==> src/rtl/v2f_seq_udiv32.sv <==
// Multi-cycle unsigned 32-bit divider/modulo unit using a restoring radix-2 datapath.
// It resolves STEPS_PER_CYCLE quotient bits per clock and uses a valid/ready handshake on each side.
module v2f_seq_udiv32 #(
    parameter int STEPS_PER_CYCLE = 1
) (
    input  logic        pos_clk,
    input  logic        pos_arst,
    input  logic        in_valid,
    output logic        in_ready,
    input  logic [31:0] a,
    input  logic [31:0] b,
    output logic        out_valid,
    input  logic        out_ready,
    output logic [31:0] quot,
    output logic [31:0] rem,
    output logic        div_by_zero
);

    localparam int ITERS = 32 / STEPS_PER_CYCLE;

    generate
        if (!(STEPS_PER_CYCLE == 1 || STEPS_PER_CYCLE == 2 ||
              STEPS_PER_CYCLE == 4 || STEPS_PER_CYCLE == 8)) begin : g_bad_steps
            $error("v2f_seq_udiv32: STEPS_PER_CYCLE must be 1, 2, 4 or 8");
        end
    endgenerate

    typedef enum logic [1:0] {
        ST_IDLE = 2'd0,
        ST_BUSY = 2'd1,
        ST_DONE = 2'd2
    } state_e;

    state_e      state_q, state_d;
    logic [31:0] acc_q, acc_d;
    logic [31:0] qsh_q, qsh_d;
    logic [31:0] dvs_q, dvs_d;
    logic [5:0]  cnt_q, cnt_d;
    logic [31:0] quot_q, quot_d;
    logic [31:0] rem_q, rem_d;
    logic        dbz_q, dbz_d;

    logic [31:0] step_acc;
    logic [31:0] step_qsh;

    // Unrolled restoring steps. The shifted-out remainder bit is kept as bit 32 of the
    // minuend, so trial bit 32 is an exact borrow even when the divisor is 2^31 or larger.
    genvar gi;
    generate
        for (gi = 0; gi < STEPS_PER_CYCLE; gi++) begin : g_step
            logic [31:0] acc_in;
            logic [31:0] qsh_in;
            logic [32:0] trial;
            logic [31:0] acc_out;
            logic [31:0] qsh_out;

            if (gi == 0) begin : g_first
                assign acc_in = acc_q;
                assign qsh_in = qsh_q;
            end else begin : g_chain
                assign acc_in = g_step[gi-1].acc_out;
                assign qsh_in = g_step[gi-1].qsh_out;
            end

            assign trial   = {acc_in, qsh_in[31]} - {1'b0, dvs_q};
            assign acc_out = trial[32] ? {acc_in[30:0], qsh_in[31]} : trial[31:0];
            assign qsh_out = {qsh_in[30:0], ~trial[32]};
        end
    endgenerate

    assign step_acc = g_step[STEPS_PER_CYCLE-1].acc_out;
    assign step_qsh = g_step[STEPS_PER_CYCLE-1].qsh_out;

    always_ff @(posedge pos_clk or posedge pos_arst) begin
        if (pos_arst) begin
            state_q <= ST_IDLE;
            acc_q   <= '0;
            qsh_q   <= '0;
            dvs_q   <= '0;
            cnt_q   <= '0;
            quot_q  <= '0;
            rem_q   <= '0;
            dbz_q   <= 1'b0;
        end else begin
            state_q <= state_d;
            acc_q   <= acc_d;
            qsh_q   <= qsh_d;
            dvs_q   <= dvs_d;
            cnt_q   <= cnt_d;
            quot_q  <= quot_d;
            rem_q   <= rem_d;
            dbz_q   <= dbz_d;
        end
    end

    always_comb begin
        state_d = state_q;
        acc_d   = acc_q;
        qsh_d   = qsh_q;
        dvs_d   = dvs_q;
        cnt_d   = cnt_q;
        quot_d  = quot_q;
        rem_d   = rem_q;
        dbz_d   = dbz_q;
        case (state_q)
            ST_IDLE: begin
                if (in_valid && in_ready) begin
                    acc_d = '0;
                    qsh_d = a;
                    dvs_d = b;
                    cnt_d = 6'(ITERS);
                    if (b == 32'd0) begin
                        state_d = ST_DONE;
                        quot_d  = 32'hFFFF_FFFF;
                        rem_d   = a;
                        dbz_d   = 1'b1;
                    end else begin
                        state_d = ST_BUSY;
                    end
                end
            end
            ST_BUSY: begin
                acc_d = step_acc;
                qsh_d = step_qsh;
                cnt_d = cnt_q - 6'd1;
                // Published results only move on entry to DONE, so they hold between operations.
                if (cnt_q == 6'd1) begin
                    state_d = ST_DONE;
                    quot_d  = step_qsh;
                    rem_d   = step_acc;
                    dbz_d   = 1'b0;
                end
            end
            ST_DONE: begin
                if (out_ready) begin
                    state_d = ST_IDLE;
                end
            end
            default: begin
                state_d = ST_IDLE;
            end
        endcase
    end

    always_comb begin
        in_ready  = (state_q == ST_IDLE);
        out_valid = (state_q == ST_DONE);
    end

    assign quot        = quot_q;
    assign rem         = rem_q;
    assign div_by_zero = dbz_q;

endmodule

==> config.mk <==
export PLATFORM = ihp-sg13g2
export DESIGN_NAME = v2f_seq_udiv32
export DESIGN_NICKNAME = d
export VERILOG_FILES = /design/src/rtl/v2f_seq_udiv32.sv
export SDC_FILE = /design/constraint.sdc
export NUM_CORES = 1
export LEC_CHECK = 0
export ABC_CLOCK_PERIOD_IN_PS = 4600
export BUFFER_PORTS_ARGS = -buffer_cell sg13g2_buf_2
export CAP_MARGIN = 25
export CORE_ASPECT_RATIO = 1.1
export CORE_MARGIN = 18
export CORE_UTILIZATION = 59
export DETAILED_ROUTE_END_ITERATION = 16
export GPL_TIMING_DRIVEN = 1
export PLACE_DENSITY = 0.83
export SETUP_SLACK_MARGIN = 0.02
export SLEW_MARGIN = 10
export SYNTH_ARGS = -nofsm -noshare
export SYNTH_HDL_FRONTEND = slang
export SYNTH_SLANG_ARGS = --single-unit
==> constraint.sdc <==
create_clock -name pos_clk -period 4.6 [get_ports pos_clk]
set_input_delay 0.23 -clock pos_clk [delete_from_list [all_inputs] [get_ports pos_clk]]
set_output_delay 0.23 -clock pos_clk [all_outputs]
set_load 0.02 [all_outputs]
### Word level (Yosys, flattened, before mapping)

Cells that the tools add are included.

| cells by class | value |
|---|---|
| add/subtract/negate cells | 2 |
| multiply operators | 0 |
| div/mod/pow operators | 0 |
| magnitude comparators | 0 |
| equal/unequal tests | 7 |
| shift operators | 0 |
| muxes and demuxes | 24 |
| bitwise operators | 1 |
| reductions and logical operators | 8 |

Operators by type and width:

| operator | number |
|---|---|
| two-way mux 32 bit | 9 |
| one-hot mux 32 bit (2 select lines) | 4 |
| subtractor 33 x 32 -> 33 bit | 1 |
| zero test 32 bit | 1 |
| one-hot mux 6 bit (2 select lines) | 1 |
| two-way mux 2 bit | 4 |
| == test 6 x 1 -> 1 bit, second input constant | 1 |
| two-way mux 6 bit | 1 |
| inequality test 2 x 1 -> 1 bit, second input constant | 3 |
| one-hot mux 2 bit (3 select lines) | 1 |
| subtractor 6 x 1 -> 6 bit, second input constant | 1 |
| AND reduction 2 bit | 2 |
| AND reduction 4 bit | 1 |
| two-way mux 1 bit | 3 |
| AND reduction 3 bit | 1 |
| == test 2 x 1 -> 1 bit, second input constant | 1 |
| == test 2 bit, second input constant | 1 |
| zero test 2 bit | 1 |
| inequality test 2 bit, second input constant | 1 |
| one-hot mux 1 bit (2 select lines) | 1 |
| nonzero test 2 bit | 1 |
| logical AND 1 bit | 1 |
| inverter 1 bit | 1 |

| word-level totals | value |
|---|---|
| register bits after elaboration | 169 |
| bits in latches | 0 |
| bits in writable memories | 0 |
| bits in read-only memories | 0 |
| input bits | 68 |
| memories kept | 0 |

### Logic depth before layout (Yosys ltp)

Gate-level depths: netlist of the first run.

| logic depth | value |
|---|---|
| depth after elaboration | 4 |
| mapped depth | 16 |

### Worst setup path after synthesis of the first run

OpenSTA, ideal clock, no wires.

| timing | value |
|---|---|
| path kind | flip-flop to flip-flop |
| start point | register acc_q[11] |
| end point | register rem_q[5] (netlist: rem[5]) |
| data arrival time | 2.042 ns |
| required time | 4.482 ns |
| setup slack | 2.440 ns |
| cell stages (with the launch flop) | 15 |
| path buffers | 2 |
| period minus slack after synthesis | 2.160 ns |
| cell sequence | dfrbpq_1 buf_16 nor2b_2 nor4_2 nand4_1 nor2_2 a221oi_1 or3_1 a221oi_1 xor2_1 buf_8 nand3_1 xor2_1 o21ai_1 mux2_1 |

| between the ends | value |
|---|---|
| cells in the longest elaborated chain, start to end | 4 |

Ends and longest elaborated chain:

| item | RTL line | text |
|---|---|---|
| start: declaration | 35 | `logic [31:0] acc_q, acc_d;` |
| start signal: assignment | 77 | `acc_q <= '0;` |
| start signal: assignment | 86 | `acc_q <= acc_d;` |
| subtractor 33 x 32 -> 33 bit | 65 | `assign trial = {acc_in, qsh_in[31]} - {1'b0, dvs_q};` |
| two-way mux 32 bit | 66 | `assign acc_out = trial[32] ? {acc_in[30:0], qsh_in[31]} : trial[31:0];` |
| two-way mux 32 bit | 127 | `if (cnt_q == 6'd1) begin` |
| one-hot mux 32 bit (2 select lines) | 105 | `case (state_q)` |
| end signal: assignment | 91 | `rem_q <= rem_d;` |
| end: declaration | 40 | `logic [31:0] rem_q, rem_d;` |

No other way between the ends. The select of a mux whose other input is x is not followed.
A chain may end at the register's enable or synchronous reset.

### Final worst setup path of the first run

| timing | value |
|---|---|
| start point | register dvs_q[1] |
| end point | register rem_q[4] (netlist: rem[4]) |

| between the ends | value |
|---|---|
| cells in the longest elaborated chain, start to end | 4 |

Ends and longest elaborated chain:

| item | RTL line | text |
|---|---|---|
| start: declaration | 37 | `logic [31:0] dvs_q, dvs_d;` |
| start signal: assignment | 88 | `dvs_q <= dvs_d;` |
| subtractor 33 x 32 -> 33 bit | 65 |  |
| two-way mux 32 bit | 66 |  |
| two-way mux 32 bit | 127 |  |
| one-hot mux 32 bit (2 select lines) | 105 |  |

No other way between the ends. The select of a mux whose other input is x is not followed.

==> results of run 1 <==
-- worst paths after layout --
path                           from  slack, ns              endpoint
setup / recovery           dvs_q[1]       1.57                rem[4]
hold / removal             in_valid       0.04              cnt_q[1]
setup reg to reg           dvs_q[1]       1.57                rem[4]
hold reg to reg              rem[0]       0.28                rem[0]
max in group asynchronous  pos_arst       3.39              dvs_q[2]
min in group asynchronous  pos_arst       0.14  g_step[0].qsh_in[24]
-- through the flow --
step                setup WS, ns  hold WS [ns]
finish                      1.57        0.0355
global route                1.32        0.0137
CTS                         1.60        0.0195
detailed placement          1.63         0.277
global placement            1.80         0.273
floorplan                   1.29         0.270
-- state kept, by name, summed over array words and instances (netlist names) --
name,cells
acc_q,32
dvs_q,32
g_step.qsh_in,32
quot,32
rem,32
cnt_q,6
state_q,2
div_by_zero,1
-- cells in the mapped netlist, types with 23 or more instances --
cell type / number / share of area, %
a21o_1: 23 / 1.6
nor2b_1: 67 / 3.4
inv_1: 71 / 2.2
dfrbpq_1: 169 / 46
o21ai_1: 194 / 9.8
nor3_1: 28 / 1.4
a21oi_1: 71 / 3.6
buf_1: 76 / 3.1
nand2b_1: 38 / 1.9
nor2_1: 65 / 2.6
mux2_1: 46 / 4.6
xnor2_1: 34 / 2.7
nand2_1: 122 / 4.9
nor4_1: 24 / 1.5
-- placed cells by master (no fill, tap or decap), types with 24 or more instances in the layout --
| cell | instances |
|---|---|
| o21ai_1 | 194 |
| dfrbpq_1 | 169 |
| buf_2 | 134 |
| nand2_1 | 122 |
| buf_1 | 103 |
| inv_1 | 80 |
| a21oi_1 | 71 |
| nor2b_1 | 67 |
| nor2_1 | 65 |
| mux2_1 | 46 |
| nand2b_1 | 38 |
| xnor2_1 | 34 |
| buf_8 | 33 |
| nor3_1 | 28 |
| nor4_1 | 24 |
-- final cells by class --
class                      instances  area [um2]  area share [%]
multi-input combinational        844        8430            40.9
sequential                       169        8280            40.2
clock buffer                      49        1500            7.30
inverter                          71         386            1.87
timing repair buffer             237        1960            9.52
clock inverter                     9        49.0           0.238
-- layer usage --
metal   track usage, %  part of all wire, %  up-vias
Metal4           0.313                  4.2        2
Metal1               -                    -     4537
Metal5               0                0.011        -
Metal2            26.9                   50     3948
Metal3            17.4                   46      254
-- kinds of logic after synthesis --
| kind of cell | after synthesis |
|---|---|
| AND/OR/NAND/NOR | 435 |
| AO/OA/AOI/OAI | 314 |
| buffers and inverters | 171 |
| flip-flops | 169 |
| XOR/XNOR | 49 |
| multiplexers | 46 |
-- report_power, final --
part,switching (mW),internal (mW),total [mW]
Sequential,0.444,3.00,3.44
Clock,0.479,1.04,1.52
Combinational,1.67,1.15,2.82
Total,2.59,5.19,7.78
==> flow_summary_export.csv, run 1 <==
group,metric,value,unit
yosys,synth_compound_gate_area_share,16.9,%
sta,slew_headroom,82.4,%
setup_path,crit_family,"compound AO/OA/AOI/OAI gates",
sta,tns,0,ns
yosys,synth_comb_area_leader,"simple AND/OR/NAND/NOR gates",
route,vias,8741,
sta,setup_viol,0,
setup_path,cp-end-kind,"flip-flop",
clock_tree,postCtsSetupRepairBufs,0,
floorplanning,die-area,0.0443,mm2
clock_tree,cts.sinks,169,
sta,min_period,3.03,ns
yosys,syn_inst,1184,
sta,tightest_slew,0.441,ns
route,drc,0,
sta,rsz0062_at_grt,"false",
final_layout,nNetsFinal,1440,
route,routed_wl,36100,um
clock_tree,clk_pin_slew,0.03,ns
clock_tree,cts-root-buf,"buf_8",
yosys,yosys_warnings,1,
clock_tree,clockBufferDepth,3,
sta,slew_viol_final,0,
clock_tree,clkLatencyLatePin,0.38,ns
final_layout,antennaDiodeCount,0,
route,drtPass1Iterations,5,
clock_tree,cts_resized,0,
yosys,ys_seq_area_share,46.1,%
placement,gp_congestion,0.538,
clock_tree,cts_hold_buf,0,
route,wl_per_cell,26.2,um
global_routing,grt-ovfl-total,0,
setup_path,required,4.85,ns
global_routing,grt_max_degree,17,
floorplanning,die_w,202,um
yosys,synth_mux_area_share,4.65,%
final_layout,drive_gt1_share,14.0,%
yosys,synth.distinct_cells,36,
setup_path,crit_chain,"nor2b_2 > a22oi_1 > nand4_1 > a21oi_2 > a221oi_1 > or3_1 > a221oi_1 > xnor2_1 > buf_1 > buf_1 > buf_1 > buf_1 > nor2_1 > xnor2_1 > o21ai_1 > mux2_1",
floorplanning,std_cell_rows,48,
yosys,synth_ff_type,"dfrbpq_1",
setup_path,worst_ep_arrival_time,3.28,ns
floorplanning,core_area,0.0301,mm2
sta,fin_skew,0.0219,ns
final_layout,final_area,0.0206,mm2
clock_tree,h-tree-depth,5,
placement,place_area,0.0191,mm2
route,wl_metal3,16600,um
final_layout,fin_util,68.4,%
yosys,yosys.area_share.simple,21.4,%
setup_path,cp_common_cell,"buf_1",
global_routing,grt.total_usage,10.9,%
floorplanning,initial_core_util,59.6,%
status,status,"finished, violations left",
setup_path,cp.depth,16,
sta,hold_violations,0,
setup_path,cp_slowest_cell,"xnor2_1",
clock_tree,numCtsBuffers,49,
final_layout,area_growth,14.8,%
setup_path,reg2reg_depth,16,
clock_tree,cts_tree,"built",
pwr,ir_worst_vdd,9.81,mV
placement,dpl.hpwl,28200,um
final_layout,stdcell_count,1379,
sta,fanout_violations,1,
placement,port-buffer-count,134,
floorplanning,pin_count,135,
floorplanning,tap_cells,0,
route,drt-metal2-wl,18000,um
status,violations,"max-fanout violations",
setup_path,criticalPathCategory,"reg -> reg",
setup_path,max_stage_delay,0.30,ns
yosys,postSynthAreaPerCell,15.2,um2
global_routing,grt_pass1_wl,56900,um
route,ant_nets,0,
setup_path,start_kind,"flip-flop",
placement,placed_cells_incl_taps,1321,
worst_hold_path,hold_depth,2,
pwr,p_leak,731,nW
yosys,synth_seq_cells,169,
sta,max_freq,331,MHz
route,drtIter0Drc,450,
yosys,syn_nets,1252,
route,route.metal4.wl,1530,um
pwr,p_per_area,377,mW/mm2
yosys,synth_xor_area_share,3.96,%
run,maxCapViolCount,0,
sta,finalCritPeriodShare,65.8,%
setup_path,path_max_fanout,8,
route,viasPerCell,6.34,
final_layout,final.fill_count,1440,
global_routing,grt_pass1_vias,8770,
worst_hold_path,hold_path_class,"in -> reg",
pwr,total_power,7.78,mW
yosys,synth_area,0.0180,mm2
setup_path,worst-path-buf-inv,4,
floorplanning,fp.dieH,219,um
global_routing,antenna_found_initial,0,
Power figures use the tool's default switching activity.
==> inputs of run 2 (changes only) <==
--- a/config.mk
+++ b/config.mk
@@ -5,15 +5,16 @@
 export SDC_FILE = /design/constraint.sdc
 export NUM_CORES = 1
 export LEC_CHECK = 0
-export ABC_CLOCK_PERIOD_IN_PS = 4600
+export ABC_AREA = 1
+export ABC_CLOCK_PERIOD_IN_PS = 2890
 export BUFFER_PORTS_ARGS = -buffer_cell sg13g2_buf_2
 export CAP_MARGIN = 25
 export CORE_ASPECT_RATIO = 1.1
 export CORE_MARGIN = 18
-export CORE_UTILIZATION = 59
+export CORE_UTILIZATION = 58
 export DETAILED_ROUTE_END_ITERATION = 16
 export GPL_TIMING_DRIVEN = 1
-export PLACE_DENSITY = 0.83
+export PLACE_DENSITY = 0.82
 export SETUP_SLACK_MARGIN = 0.02
 export SLEW_MARGIN = 10
 export SYNTH_ARGS = -nofsm -noshare
==> constraint.sdc (replaced) <==
create_clock -name pos_clk -period 2.89 [get_ports pos_clk]
set_input_delay 0.1445 -clock pos_clk [delete_from_list [all_inputs] [get_ports pos_clk]]
set_output_delay 0.1445 -clock pos_clk [all_outputs]
set_load 0.02 [all_outputs]
==> run 2 against run 1 <==
  * Clock skew fell by 0.010 ns
  * Global-route usage grew 2.4 points
  * Count of clock-buffer cells in the layout unchanged
  * Sequential share of layout area shrank 2.7 points
  * Final cell count rose by 16%
  * The flow finishes with violations (max-fanout violations, negative setup slack)
  * Maximum frequency decreased by 19%
  * Wire length is 25% higher
  * Clock power up 62%
  * Hold slack worse by 0.0073 ns
==> flow_summary_export.csv, run 2 <==
group,metric,value,unit
yosys,yosys-top-cells-count,"nand2_1, dfrbpq_1, inv_1",
setup_path,required,3.14,ns
final_layout,final.fill_count,1035,
route,vias,10200,
route,wl_metal3,18200,um
sta,setup_viol,66,
sta,fin_skew,0.0116,ns
global_routing,grt-ovfl-total,0,
yosys,synth.distinct_cells,28,
floorplanning,pin_count,135,
sta,slew_viol_final,0,
run,maxCapViolCount,0,
sta,min_period,3.72,ns
sta,hold_violations,0,
pwr,p_leak,578,nW
setup_path,criticalPathCategory,"reg -> reg",
global_routing,antenna_found_initial,0,
route,route.metal4.wl,5650,um
clock_tree,cts-root-buf,"buf_8",
final_layout,drive_gt1_share,22.9,%
clock_tree,cts.sinks,169,
setup_path,cp-end-kind,"flip-flop",
setup_path,max_stage_delay,0.19,ns
clock_tree,cts_tree,"built",
yosys,yosysTopAreaCellShare,49.6,%
floorplanning,core_area,0.0280,mm2
sta,layout_setup_ws,-0.830,ns
floorplanning,std_cell_rows,46,
route,drtIter0Drc,826,
yosys,synth_seq_cells,169,
global_routing,grt_max_degree,17,
yosys,synth_area,0.0167,mm2
yosys,synth_ff_type,"dfrbpq_1",
final_layout,area_growth,32.5,%
sta,rsz0062_at_grt,"true",
pwr,ir_worst_vdd,9.26,mV
floorplanning,fp.dieH,214,um
setup_path,path_max_fanout,5,
final_layout,layout_commonest_cell,"buf_1",
placement,port-buffer-count,134,
yosys,yosys.cell_count.top_type,"nand2_1",
setup_path,worst_ep_arrival_time,3.97,ns
route,ant_nets,0,
route,routed_wl,45300,um
sta,slew_headroom,84.4,%
placement,dpl.hpwl,27700,um
route,drt-metal2-wl,21400,um
global_routing,grt.total_usage,13.2,%
yosys,postSynthAreaPerCell,14.8,um2
placement,place_ws,-0.312,ns
yosys,ys_seq_area_share,49.6,%
route,drtPass1Iterations,5,
yosys,syn_nets,1193,
route,top_layer_used,"Metal5",
status,violations,"max-fanout violations, negative setup slack",
clock_tree,clk_pin_slew,0.03,ns
route,viasPerCell,6.39,
clock_tree,numCtsBuffers,49,
sta,finalCritPeriodShare,129,%
yosys,synth_area_leaders,"dfrbpq_1, nand2_1, o21ai_1, a21oi_1, nor2_1",
yosys,yosys.area.top_type,"dfrbpq_1",
clock_tree,clockBufferDepth,3,
floorplanning,die-area,0.0423,mm2
floorplanning,tap_cells,0,
sta,tightest_slew,0.392,ns
worst_hold_path,hold_path_class,"in -> reg",
route,wl_per_cell,28.4,um
final_layout,mostFrequentLayoutCells,"buf_1, nand2_1, dfrbpq_1",
pwr,p_per_area,542,mW/mm2
global_routing,grt_pass1_wl,64900,um
setup_path,cp_slowest_cell,"dfrbpq_2",
setup_path,cp_common_cell,"nand2_2",
sta,max_freq,269,MHz
setup_path,start_kind,"flip-flop",
yosys,syn_inst,1125,
route,drc,0,
final_layout,antennaDiodeCount,0,
floorplanning,initial_core_util,59.5,%
clock_tree,h-tree-depth,5,
floorplanning,die_w,198,um
global_routing,grt_pass1_vias,9601,
clock_tree,clkLatencyLatePin,0.38,ns
sta,fanout_violations,1,
status,status,"finished, violations left",
placement,gp_congestion,0.500,
pwr,total_power,12.0,mW
final_layout,nNetsFinal,1654,
yosys,yosys_warnings,1,
-- run 2: what timing repair did --
action	4_1_cts	5_1_grt
hold buffers	31	1
setup buffers	116	27
hold endpoints to repair	31	1
setup endpoints to repair	66	66
pin swaps	5	19
gates resized for setup	14	49
-- run 2: per-stage QoR --
step | cells | setup TNS, ns | instance area (um2) | utilization, % | hold WS [ns]
after CTS | 1583 | -13.30 | 21700 | 77.3 | 0.000965
after floorplan | 1125 | 0 | 16700 | - | 0.259
final | 1593 | -49.58 | 22100 | 78.8 | 0.0282
after global placement | 1379 | -6.24 | 18700 | 66.8 | 0.288
after global routing | 1593 | -64.59 | 22100 | 78.8 | 0.0128
after detailed placement | 1379 | -14.91 | 18700 | 66.8 | 0.287
-- run 2: final cells by class --
cell class                 instances  area [um2]  share of cell area (%)
sequential                       169        8280                    37.5
multi-input combinational        785        7320                    33.1
timing repair buffer             458        4240                    19.2
clock buffer                      49        1500                    6.81
inverter                         123         693                    3.14
clock inverter                     9        49.0                   0.222
-- run 2: cells by family (layout without fill, tap and decap cells) --
family / count (synthesis) / in the layout / synth area share [%]
multiplexers: 6 / 6 / 0.653
XOR/XNOR: 31 / 31 / 2.70
AO/OA/AOI/OAI: 242 / 242 / 14.1
flip-flops: 169 / 169 / 49.6
AND/OR/NAND/NOR: 506 / 506 / 25.7
buffers and inverters: 171 / 639 / 7.18
-- run 2: layer usage --
metal   up-vias  global-route usage, %
Metal2     4690                   33.9
Metal5        -                      0
Metal4       19                   1.85
Metal1     4687                      -
Metal3      776                   19.1
-- run 2: worst max-delay path, delay by kind of cell, from the launching register on --
family	cells	cell delay, ns
AND/OR/NAND/NOR	35	2.81
buffers and inverters	4	0.34
AO/OA/AOI/OAI	2	0.25
flip-flops	1	0.19
-- run 2: where the power goes --
group | internal [mW] | total, mW | switching [mW]
Clock | 1.65 | 2.46 | 0.812
Combinational | 1.79 | 4.54 | 2.75
Sequential | 4.57 | 4.97 | 0.401
-- run 2: path summary, 6_finish.rpt --
path	cells past startpoint	startpoint	slack (ns)	end
max	41	acc_q[0]	-0.83	rem[26]
min	3	b[0]	0.03	dvs_q[0]
max reg2reg	41	acc_q[0]	-0.83	rem[26]
min reg2reg	1	cnt_q[3]	0.30	cnt_q[3]
max in group asynchronous	6	pos_arst	2.00	dvs_q[5]
min in group asynchronous	2	pos_arst	0.07	quot[4]
==> inputs of run 3 (changes only) <==
--- a/config.mk
+++ b/config.mk
@@ -5,16 +5,15 @@
 export SDC_FILE = /design/constraint.sdc
 export NUM_CORES = 1
 export LEC_CHECK = 0
-export ABC_AREA = 1
 export ABC_CLOCK_PERIOD_IN_PS = 2890
 export BUFFER_PORTS_ARGS = -buffer_cell sg13g2_buf_2
 export CAP_MARGIN = 25
 export CORE_ASPECT_RATIO = 1.1
 export CORE_MARGIN = 18
-export CORE_UTILIZATION = 58
+export CORE_UTILIZATION = 35
 export DETAILED_ROUTE_END_ITERATION = 16
 export GPL_TIMING_DRIVEN = 1
-export PLACE_DENSITY = 0.82
+export PLACE_DENSITY = 0.53
 export SETUP_SLACK_MARGIN = 0.02
 export SLEW_MARGIN = 10
 export SYNTH_ARGS = -nofsm -noshare
==> run 3 against run 2 <==
  * The flow finishes with violations (max-fanout violations)
  * Global-route usage is 5.6 points lower
  * Sequential cell count did not move
  * Core utilization down 36 points
  * Sequential power rose by 9.7%
  * Final cell count fell by 9.9%
  * Wire length is 12% lower
  * Hold slack better by 0.011 ns
  * Critical path depth decreased by 27
  * Non-clock buffer count down 164
  * Clock power about the same
  * Critical endpoint is now rem[28]
  * Highest routed layer unchanged
==> flow_summary_export.csv, run 3 (synthesis results as in run 1) <==
group,metric,value,unit
final_layout,antennaDiodeCount,0,
clock_tree,clkLatencyLatePin,0.38,ns
setup_path,setup.worst_path.start,"acc_q[11]",
route,ant_nets,0,
run,maxCapViolCount,0,
sta,slew_headroom,78.3,%
clock_tree,clockBufferDepth,3,
clock_tree,cts_tree,"built",
final_layout,area_growth,19.1,%
floorplanning,initial_core_util,35.6,%
sta,hold_violations,0,
sta,setup_viol,0,
setup_path,crit_family,"simple AND/OR/NAND/NOR gates",
sta,max_freq,392,MHz
setup_path,crit_chain,"nor2b_1 > nor4_2 > nand4_1 > nor2_2 > a221oi_1 > or3_1 > a221oi_1 > xnor2_1 > buf_1 > buf_1 > nor3_1 > xnor2_1 > nand2_1 > a22oi_1",
floorplanning,std_cell_rows,62,
clock_tree,cts.sinks,169,
status,status,"finished, violations left",
final_layout,nNetsFinal,1497,
sta,slew_viol_final,0,
pwr,p_per_area,584,mW/mm2
sta,finalCritPeriodShare,88.3,%
sta,layout_setup_ws,0.337,ns
route,drtIter0Drc,317,
sta,tightest_slew,0.544,ns
pwr,p_leak,1940,nW
setup_path,worst_ep_arrival_time,2.80,ns
placement,dpl.hpwl,32100,um
sta,min_period,2.55,ns
route,routed_wl,39800,um
clock_tree,h-tree-depth,5,
final_layout,drive_gt1_share,14.1,%
global_routing,grt-ovfl-total,0,
status,violations,"max-fanout violations",
sta,tns,0,ns
setup_path,reg2reg_depth,14,
setup_path,worst-path-buf-inv,2,
setup_path,cp.depth,14,
worst_hold_path,hold_depth,4,
placement,port-buffer-count,134,
route,drc,0,
setup_path,path_max_fanout,8,
worst_hold_path,hold_start,"a[27]",
clock_tree,numCtsBuffers,49,
final_layout,mostFrequentLayoutCells,"o21ai_1, dfrbpq_1, buf_2",
global_routing,grt_pass1_vias,9352,
global_routing,grt_max_degree,17,
sta,whs,0.0395,ns
global_routing,antenna_found_initial,0,
setup_path,cp-end-kind,"flip-flop",
floorplanning,tap_cells,0,
route,vias,8796,
floorplanning,die_w,252,um
setup_path,start_kind,"flip-flop",
route,wl_per_cell,27.7,um
placement,place_ws,0.302,ns
setup_path,max_stage_delay,0.28,ns
worst_hold_path,hold_path_class,"in -> reg",
sta,rsz0062_at_grt,"false",
route,viasPerCell,6.13,
floorplanning,die-area,0.0689,mm2
global_routing,grt_pass1_wl,62000,um
clock_tree,cts-root-buf,"buf_8",
global_routing,grt.total_usage,7.63,%
floorplanning,fp.dieH,274,um
setup_path,r2r-start,"acc_q[11]",
floorplanning,core_area,0.0505,mm2
setup_path,cp_slowest_cell,"dfrbpq_1",
sta,fanout_violations,1,
final_layout,layout_commonest_cell,"o21ai_1",
clock_tree,clk_pin_slew,0.03,ns
pwr,ir_worst_vdd,11.2,mV
floorplanning,pin_count,135,
sta,fin_skew,0.0172,ns
route,drtPass1Iterations,5,
setup_path,criticalPathCategory,"reg -> reg",
setup_path,required,3.14,ns
placement,gp_congestion,0.502,
-- run 3: changes by cell type in the layout (fill, tap and decap cells not counted), sizes merged, moves of 22 or more --
cell and delta:
nand2 -125, nor3 +22, nor2b +43, o21ai +87
buf -170, mux2 +40, inv -52, nor2 -79
-- run 3: per-layer routing --
metal	part of all wire, %	up-vias	GRT usage (%)	wire [um]
Metal5	0.048	-	0	19
Metal4	1.2	4	0	477
Metal3	49	90	13.5	19700
Metal2	49	4036	17.4	19700
Metal1	-	4666	-	-
-- run 3: repair_timing --
| item | CTS | global route |
|---|---|---|
| resized for setup | 0 | 0 |
| hold buffers | 35 | 3 |
| endpoints found under the hold margin | 35 | 3 |
| setup buffers | 0 | 1 |
| endpoints found under the setup margin | 0 | 1 |
-- run 3: final cells by class --
type	instances	area, um2
flip-flops and latches	169	8280
repair buffers	294	2750
inverters	71	388
clock inverters	9	49.0
multi-input cells	844	8430
fillers	3162	29100
clock buffers	49	1500
-- run 3: report_power, final --
group          total (mW)  switching (mW)  internal (mW)
sequential           5.45           0.681           4.77
clock                2.45           0.799           1.65
combinational        4.59            2.68           1.91
total                12.5            4.16           8.33
-- run 3: final timing paths --
check                                             to  slack, ns
worst max-delay path                         rem[28]       0.34
worst min register to register           div_by_zero       0.29
min in group asynchronous       g_step[0].qsh_in[29]       0.06
worst min-delay path            g_step[0].qsh_in[27]       0.04
worst max register to register               rem[28]       0.34
max in group asynchronous                     rem[2]       1.89
-- run 3: per-stage QoR --
stage | area, um2 | util, % | power [mW] | cells
6_report | 21400 | 42.4 | 12.5 | 1436
5_1_grt | 21400 | 42.4 | 13.3 | 1436
4_1_cts | 21300 | 42.3 | 12.6 | 1432
3_5_place_dp | 19200 | 38.0 | 10.1 | 1339
3_3_place_gp | 19200 | 38.0 | 10.0 | 1339
2_1_floorplan | 18000 | - | 8.70 | 1184
-- run 3: worst reg2reg max path, stage delays in order (launching register included) --
cell and delay, ns:
dfrbpq_1 0.28, nor2b_1 0.10, nor4_2 0.19, nand4_1 0.24
nor2_2 0.11, a221oi_1 0.14, or3_1 0.18, a221oi_1 0.22
xnor2_1 0.12, buf_1 0.16, buf_1 0.16, nor3_1 0.18
xnor2_1 0.12, nand2_1 0.12, a22oi_1 0.11
